==> config.mk <==
export PLATFORM = asap7
export DESIGN_NAME = alu_issue_arbiter
export DESIGN_NICKNAME = d
export VERILOG_FILES = /design/src/rtl/alu_issue_arbiter.sv
export SDC_FILE = /design/constraint.sdc
export NUM_CORES = 1
export LEC_CHECK = 0
export BUFFER_PORTS_ARGS = -buffer_cell BUFx2_ASAP7_75t_R
export CORE_MARGIN = 1
export CORE_UTILIZATION = 45
export CORNER = TC
export CTS_CLUSTER_SIZE = 24
export DETAILED_ROUTE_END_ITERATION = 10
export PLACE_DENSITY = 0.71
export SETUP_SLACK_MARGIN = 10.0
export SYNTH_ARGS = -nofsm -noshare
export SYNTH_HDL_FRONTEND = slang
export SYNTH_SLANG_ARGS = --single-unit
export TNS_END_PERCENT = 5
==> constraint.sdc <==
# times in ps, capacitances in fF
create_clock -name clk -period 670 [get_ports clk]
set_clock_uncertainty 20 [all_clocks]
set_input_delay 100.5 -clock clk [delete_from_list [all_inputs] [get_ports clk]]
set_output_delay 100.5 -clock clk [all_outputs]
set_load 2 [all_outputs]
==> src/rtl/alu_issue_arbiter.sv <==
// rtl/alu_issue_arbiter.sv - ALU issue arbiter with one-entry result register feeding the CDB.
// Define ALU_ARB_ROUND_ROBIN_EN for round-robin arbitration; default build is fixed priority.
module alu_issue_arbiter #(
  parameter int NUM_REQ = 4,
  parameter int TAG_W   = 3
) (
  input  logic                            clk,
  input  logic                            rst,
  input  logic                            flush,
  input  logic [NUM_REQ-1:0]              req,
  input  logic [NUM_REQ-1:0][3:0]         req_op,
  input  logic [NUM_REQ-1:0][15:0]        req_a,
  input  logic [NUM_REQ-1:0][15:0]        req_b,
  input  logic [NUM_REQ-1:0][TAG_W-1:0]   req_tag,
  output logic [NUM_REQ-1:0]              gnt,
  output logic                            out_valid,
  output logic [15:0]                     out_data,
  output logic [TAG_W-1:0]                out_tag,
  input  logic                            cdb_ready
);

  localparam int IDX_W = (NUM_REQ > 1) ? $clog2(NUM_REQ) : 1;

  // lc3b_aluop encoding
  localparam logic [3:0] ALU_ADD  = 4'd0;
  localparam logic [3:0] ALU_AND  = 4'd1;
  localparam logic [3:0] ALU_NOT  = 4'd2;
  localparam logic [3:0] ALU_PASS = 4'd3;
  localparam logic [3:0] ALU_SLL  = 4'd4;
  localparam logic [3:0] ALU_SRL  = 4'd5;
  localparam logic [3:0] ALU_SRA  = 4'd6;

  logic             accept;
  logic             found;
  logic [IDX_W-1:0] sel;
  logic [3:0]       op_sel;
  logic [15:0]      a_sel;
  logic [15:0]      b_sel;
  logic [3:0]       shamt;
  logic [15:0]      alu_result;

`ifdef ALU_ARB_ROUND_ROBIN_EN
  logic [IDX_W-1:0] ptr;
`endif

  always_comb begin
    accept = !rst && !flush && (!out_valid || cdb_ready);
    found  = 1'b0;
    sel    = '0;
`ifdef ALU_ARB_ROUND_ROBIN_EN
    // Search starts at the pointer and wraps around the requester ring.
    for (int k = 0; k < NUM_REQ; k++) begin
      int cand;
      cand = int'(ptr) + k;
      if (cand >= NUM_REQ) cand = cand - NUM_REQ;
      if (!found && req[cand]) begin
        found = 1'b1;
        sel   = IDX_W'(cand);
      end
    end
`else
    for (int i = 0; i < NUM_REQ; i++) begin
      if (!found && req[i]) begin
        found = 1'b1;
        sel   = IDX_W'(i);
      end
    end
`endif
    gnt = '0;
    if (accept && found) gnt[sel] = 1'b1;
  end

  always_comb begin
    op_sel = req_op[sel];
    a_sel  = req_a[sel];
    b_sel  = req_b[sel];
    shamt  = b_sel[3:0];
    case (op_sel)
      ALU_ADD:  alu_result = a_sel + b_sel;
      ALU_AND:  alu_result = a_sel & b_sel;
      ALU_NOT:  alu_result = ~a_sel;
      ALU_PASS: alu_result = a_sel;
      ALU_SLL:  alu_result = a_sel << shamt;
      ALU_SRL:  alu_result = a_sel >> shamt;
      ALU_SRA:  alu_result = $unsigned($signed(a_sel) >>> shamt);
      default:  alu_result = 16'h0000;
    endcase
  end

  // Flush beats both a new load and a CDB drain in the same cycle.
  always_ff @(posedge clk or posedge rst) begin
    if (rst) begin
      out_valid <= 1'b0;
      out_data  <= 16'h0000;
      out_tag   <= '0;
    end else if (flush) begin
      out_valid <= 1'b0;
    end else if (|gnt) begin
      out_valid <= 1'b1;
      out_data  <= alu_result;
      out_tag   <= req_tag[sel];
    end else if (cdb_ready) begin
      out_valid <= 1'b0;
    end
  end

`ifdef ALU_ARB_ROUND_ROBIN_EN
  always_ff @(posedge clk or posedge rst) begin
    if (rst) begin
      ptr <= '0;
    end else if (|gnt) begin
      ptr <= (sel == IDX_W'(NUM_REQ - 1)) ? '0 : sel + 1'b1;
    end
  end
`endif

endmodule
==> flow_summary.yaml, run 1 <==
synthesis:
  yosys.area.top_type_share_pct: 10.2
  netlist_area_sq_um: 91.7
  synthArstFlopShare_pct: 100
  ys_types: 45
  synth_top_area_cell: "AO221x1"
  synth.area.top_cells: "AO221x1 (10%), AND3x1 (8.8%), DFFASRHQNx1 (8.3%)"
  yosys_warnings: 1
  syn_inst: 839
  synth_area_per_cell_sq_um: 0.109
  synth-main-ff-cell: "DFFASRHQNx1"
  seq_area_frac_synth_pct: 8.26
  ys_ff_latch: 20
cells_and_area:
  final_cell_area_sq_um: 105
  nFillCells: 1165
  seqCellArea_sq_um: 7.58
  instances_no_fill: 1099
  n_antenna_cell: 0
  drive_above_1_share_pct: 47.9
  nNetsFinal: 1162
  final_core_util_pct: 52.9
  syn_to_final_growth_pct: 14.9
  multi_input_area_sq_um: 75.5
global_routing:
  grt_use_total_pct: 12.7
  grt_pass1_wl_mm: 4.39
  grt_overflow: 0
  grt_pass1_vias: 8529
  grt_start_max_net_pins: 44
setup_path:
  worstSetupPathType: "in -> reg"
  cp.required_ps: 699
  arrival_ps: 624
  r2r_slack_ps: 253
  crit_path_max_fanout: 31
  startpoint_type: "primary input"
  worst_setup_path_end_kind: "register"
cts:
  cts.sinks: 20
  path_clk_slew_ps: 21
  root_buffer: "BUFx4"
  cts_tree: "built"
  cts_max_level: 1
  cts_buffers: 3
  cts-hold-fix-buffers: 0
  post-cts-setup-buffer-count: 0
  cts_resized: 0
  insertion_delay_ps: 53
  cts_buffer_depth: 2
timing:
  worstMarginPinSlew_ps: 158
  hold_viol_final: 0
  finalSetupTns_ps: 0
  fmax_ghz: 1.68
  hold_slack_ps: 37.6
  setup_ws_ps: 74.9
  finalCriticalPeriod_ps: 595
  rsz0062_at_grt: "no"
  setup_viol: 0
  fin_crit_sh_pct: 88.8
  drv_slew: 0
  relSlewSlack_pct: 50.7
detailed_routing:
  ant_nets: 0
  wl_m4_um: 557
  drt_first_pass_iters: 4
  maxUsedRoutingLayer: "M7"
  viasPerCell: 8.86
  wl_m3_mm: 1.28
  wl_per_cell_um: 2.67
  dr_total_vias: 9734
  first_iter_violations: 388
  routed_wl_mm: 2.93
  route.layer.m2.wl_um: 952
  drc: 0
die:
  die_area_sq_um: 265
  rows: 52
  ios: 188
  coreArea_sq_um: 199
  die_y_um: 16.3
  die_width_um: 16.3
  start_util_pct: 46.0
placement:
  place_congestion: 0.655
  dp_cells: 1096
  hpwl_mm: 2.40
  placed_area_sq_um: 105
  port_buffers: 187
  pre_cts_ws_ps: 30.7
power_and_ir_drop:
  ir_drop_mv: 0.877
  power.density_nw_per_um2: 3210
  p_total_mw: 0.339
  cellLeakagePower_nw: 79.3
min_path:
  min_path_type: "reg -> reg"
outcome:
  status: "finished, final reports clean"
run:
  cap_violations: 0
[cells in the mapped netlist (17+ instances only)]
cell	n
AND2x2	70
AND3x1	92
AND4x1	30
AO21x1	80
AO221x1	64
BUFx2	67
DFFASRHQNx1	20
INVx1	44
NAND2x1	22
OA211x2	58
OA21x2	68
OR3x1	34
OR4x1	32
XNOR2x2	17
[placed cells by master, fill, tap and decap left out, types with 22 or more instances in the layout]
cell type	n
AO221x1	64
BUFx2	187
NAND2x1	22
OA211x2	58
AND2x2	70
AND4x1	30
AO21x1	80
INVx1	44
OR4x1	32
BUFx3	25
OA21x2	68
OR3x1	34
AND3x1	92
[registers in the layout, summed over array words and instances (netlist names)]
name and count:
out_data 16, out_valid 1, out_tag 3
[cell type report]
cell class	instances	share of cell area (%)
timing repair buffer	214	15.3
sequential	20	7.19
inverter	45	1.88
multi-input combinational	693	71.6
clock buffer	3	0.291
tie	20	0.830
tap	104	2.88
[report_power, final]
part	total (mW)	switching, mW	internal (mW)
Clock	0.0187	0.0105	0.00818
Sequential	0.0440	0.00289	0.0411
Combinational	0.276	0.140	0.136
[path summary, 6_finish.rpt]
path | depth (start not counted) | end | start
setup reg to reg | 7 | out_data[13] | out_valid
setup / recovery | 12 | out_data[13] | req[0]
min in group asynchronous | 3 | out_valid | rst
hold / removal | 1 | out_data[3] | out_data[3]
hold reg to reg | 1 | out_data[3] | out_data[3]
max in group asynchronous | 3 | out_data[3] | rst
[routing by layer]
layer / GRT usage, % / vias to the layer above
M7: 0.0866 / -
M6: 0.0720 / 2
M5: 3.38 / 4
M3: 23.7 / 1094
M1: - / 3569
M2: 29.8 / 4924
M4: 5.12 / 141
[worst max-delay path, cell delays in order]
cell and delay [ps]:
BUFx2 20, BUFx3 46, INVx1 55, BUFx6f 43
OA21x2 30, OA21x2 28, OA211x2 57, AND3x1 49
OA211x2 53, OR5x1 54, OR4x1 37, OA211x2 37
[cells by family (layout without fill, tap and decap cells)]
kind of cell / after synthesis / count (layout) / share of synthesized area (%)
AO/OA/AOI/OAI: 349 / 349 / 45.5
XOR/XNOR: 23 / 23 / 4.02
adder cells (fa/ha/maj): 13 / 13 / 1.94
buffers and inverters: 125 / 262 / 9.39
flip-flops: 20 / 20 / 8.26
other: 1 / 20 / 0.0477
AND/OR/NAND/NOR: 308 / 308 / 30.9
(Power assumes the default switching activity.)
==> run 2, diff against run 1 <==
--- a/config.mk
+++ b/config.mk
@@ -6,12 +6,14 @@
 export NUM_CORES = 1
 export LEC_CHECK = 0
 export BUFFER_PORTS_ARGS = -buffer_cell BUFx2_ASAP7_75t_R
+export CELL_PAD_IN_SITES_DETAIL_PLACEMENT = 0
+export CELL_PAD_IN_SITES_GLOBAL_PLACEMENT = 1
 export CORE_MARGIN = 1
-export CORE_UTILIZATION = 45
+export CORE_UTILIZATION = 42
 export CORNER = TC
 export CTS_CLUSTER_SIZE = 24
 export DETAILED_ROUTE_END_ITERATION = 10
-export PLACE_DENSITY = 0.71
+export PLACE_DENSITY_LB_ADDON = 0.1
 export SETUP_SLACK_MARGIN = 10.0
 export SYNTH_ARGS = -nofsm -noshare
 export SYNTH_HDL_FRONTEND = slang
==> run 2 against run 1 <==
Combinational power about the same. Register-to-register slack better by 51 ps. Utilization decreased by 3.5 points. First-iteration DRC count down 6.7%. Global-route usage rose by 0.21 points. Final area is 0.64% higher. Setup slack better by 16 ps. Sequential share of layout area about the same. Critical endpoint is now out_data[12]. Largest cell class unchanged. Largest power group unchanged.
==> flow_summary.yaml, run 2 (synthesized netlist as in run 1, its figures left out) <==
outcome:
  status: "finished, final reports clean"
timing:
  rsz0062_at_grt: "no"
  drv_slew: 0
  hold_slack_ps: 37.0
  relSlewSlack_pct: 65.4
  fin_crit_sh_pct: 86.4
  finalSetupTns_ps: 0
  setup_viol: 0
  fmax_ghz: 1.73
  finalCriticalPeriod_ps: 579
  worstMarginPinSlew_ps: 111
  hold_viol_final: 0
cells_and_area:
  final_core_util_pct: 49.3
  top_regs: "out_data (16), out_tag (3), out_valid (1)"
  drive_above_1_share_pct: 48.3
  multi_input_area_sq_um: 75.5
  nNetsFinal: 1167
  final_cell_area_sq_um: 106
  nFillCells: 1242
  n_antenna_cell: 0
  final_common_cell: "BUFx2"
  layout_common_cells: "BUFx2 (187), AND3x1 (92), AO21x1 (80)"
  syn_to_final_growth_pct: 15.6
  seqCellArea_sq_um: 7.58
  regMostFlops: "out_data"
  largest_reg_flops: 16
die:
  die_area_sq_um: 282
  ios: 188
  die_y_um: 16.8
  rows: 54
  coreArea_sq_um: 215
  start_util_pct: 42.7
  die_width_um: 16.8
detailed_routing:
  drt_first_pass_iters: 5
  viasPerCell: 8.74
  dr_total_vias: 9698
  wl_per_cell_um: 2.86
  drc: 0
  routed_wl_mm: 3.17
  ant_nets: 0
  first_iter_violations: 362
setup_path:
  arrival_ps: 607
  worstSetupPathType: "in -> reg"
  cp.required_ps: 698
  startpoint_type: "primary input"
  crit_path_max_fanout: 36
  worst_setup_path_end_kind: "register"
global_routing:
  grt_use_total_pct: 13.0
  m2_usage_pct: 31.2
  busiest_layer: "M2"
  grt_pass1_vias: 8571
  grt_pass1_wl_mm: 4.69
  grt_use_m3_pct: 24.3
  grt_overflow: 0
  use_m4_pct: 3.99
  grt_start_max_net_pins: 42
cts:
  cts_tree: "built"
  cts_max_level: 1
  cts_buffers: 3
  post-cts-setup-buffer-count: 0
  cts_resized: 0
  cts-hold-fix-buffers: 0
  insertion_delay_ps: 53
  cts.sinks: 20
  cts_buffer_depth: 2
  path_clk_slew_ps: 22
  root_buffer: "BUFx4"
power_and_ir_drop:
  p_total_mw: 0.347
  ir_drop_mv: 1.17
  cellLeakagePower_nw: 80.1
  power.density_nw_per_um2: 3270
placement:
  place_congestion: 0.633
  port_buffers: 187
  hpwl_mm: 2.59
  placed_area_sq_um: 106
run:
  cap_violations: 0
min_path:
  min_path_type: "reg -> reg"
==> run 2: final cells by class <==
type,count,share of cell area (%)
Tie cell,20,0.825
Tap cell,108,2.97
Multi-Input combinational cell,693,71.2
Sequential cell,20,7.15
Inverter,45,1.87
Timing Repair Buffer,219,15.5
Clock buffer,4,0.454
==> run 2: final timing paths <==
check	startpoint	to	slack [ps]	depth (start not counted)
setup / recovery	req[2]	out_data[12]	91	14
hold / removal	out_data[3]	out_data[3]	37	1
setup reg to reg	out_valid	out_data[13]	305	7
hold reg to reg	out_data[3]	out_data[3]	37	1
max in group asynchronous	rst	out_data[5]	558	3
min in group asynchronous	rst	out_tag[0]	49	3
==> run 2: metrics by stage <==
stage	std cells	worst slack, ps
final	1109	91.1
after detailed placement	1105	42.0
after global routing	1109	75.0
after CTS	1109	98.2
after global placement	1105	52.4
after floorplan	858	44.8
==> run 2: critical path, cell delays in order <==
cell and delay, ps:
BUFx2 24, OR2x6 42, NAND2x1 53, AO221x1 48, AND4x1 49, FAx1 24, INVx1 21, AO32x1 27
OA211x2 32, OA21x2 32, AO221x1 46, AOI211x1 27, OR4x1 42, OA22x2 27
==> run 2: power breakdown <==
group          leakage (nW)  internal [mW]  total (mW)  switching [mW]
sequential             3.54         0.0410      0.0441         0.00302
combinational          76.0          0.137       0.279           0.142
clock                 0.597         0.0131      0.0241          0.0110
==> run 2: routing by layer <==
metal / part of all wire (%) / wire length (um)
M2: 38 / 1190
M3: 45 / 1440
M4: 12 / 382
M5: 4.9 / 155
M6: 0 / 0
M7: 0 / 0
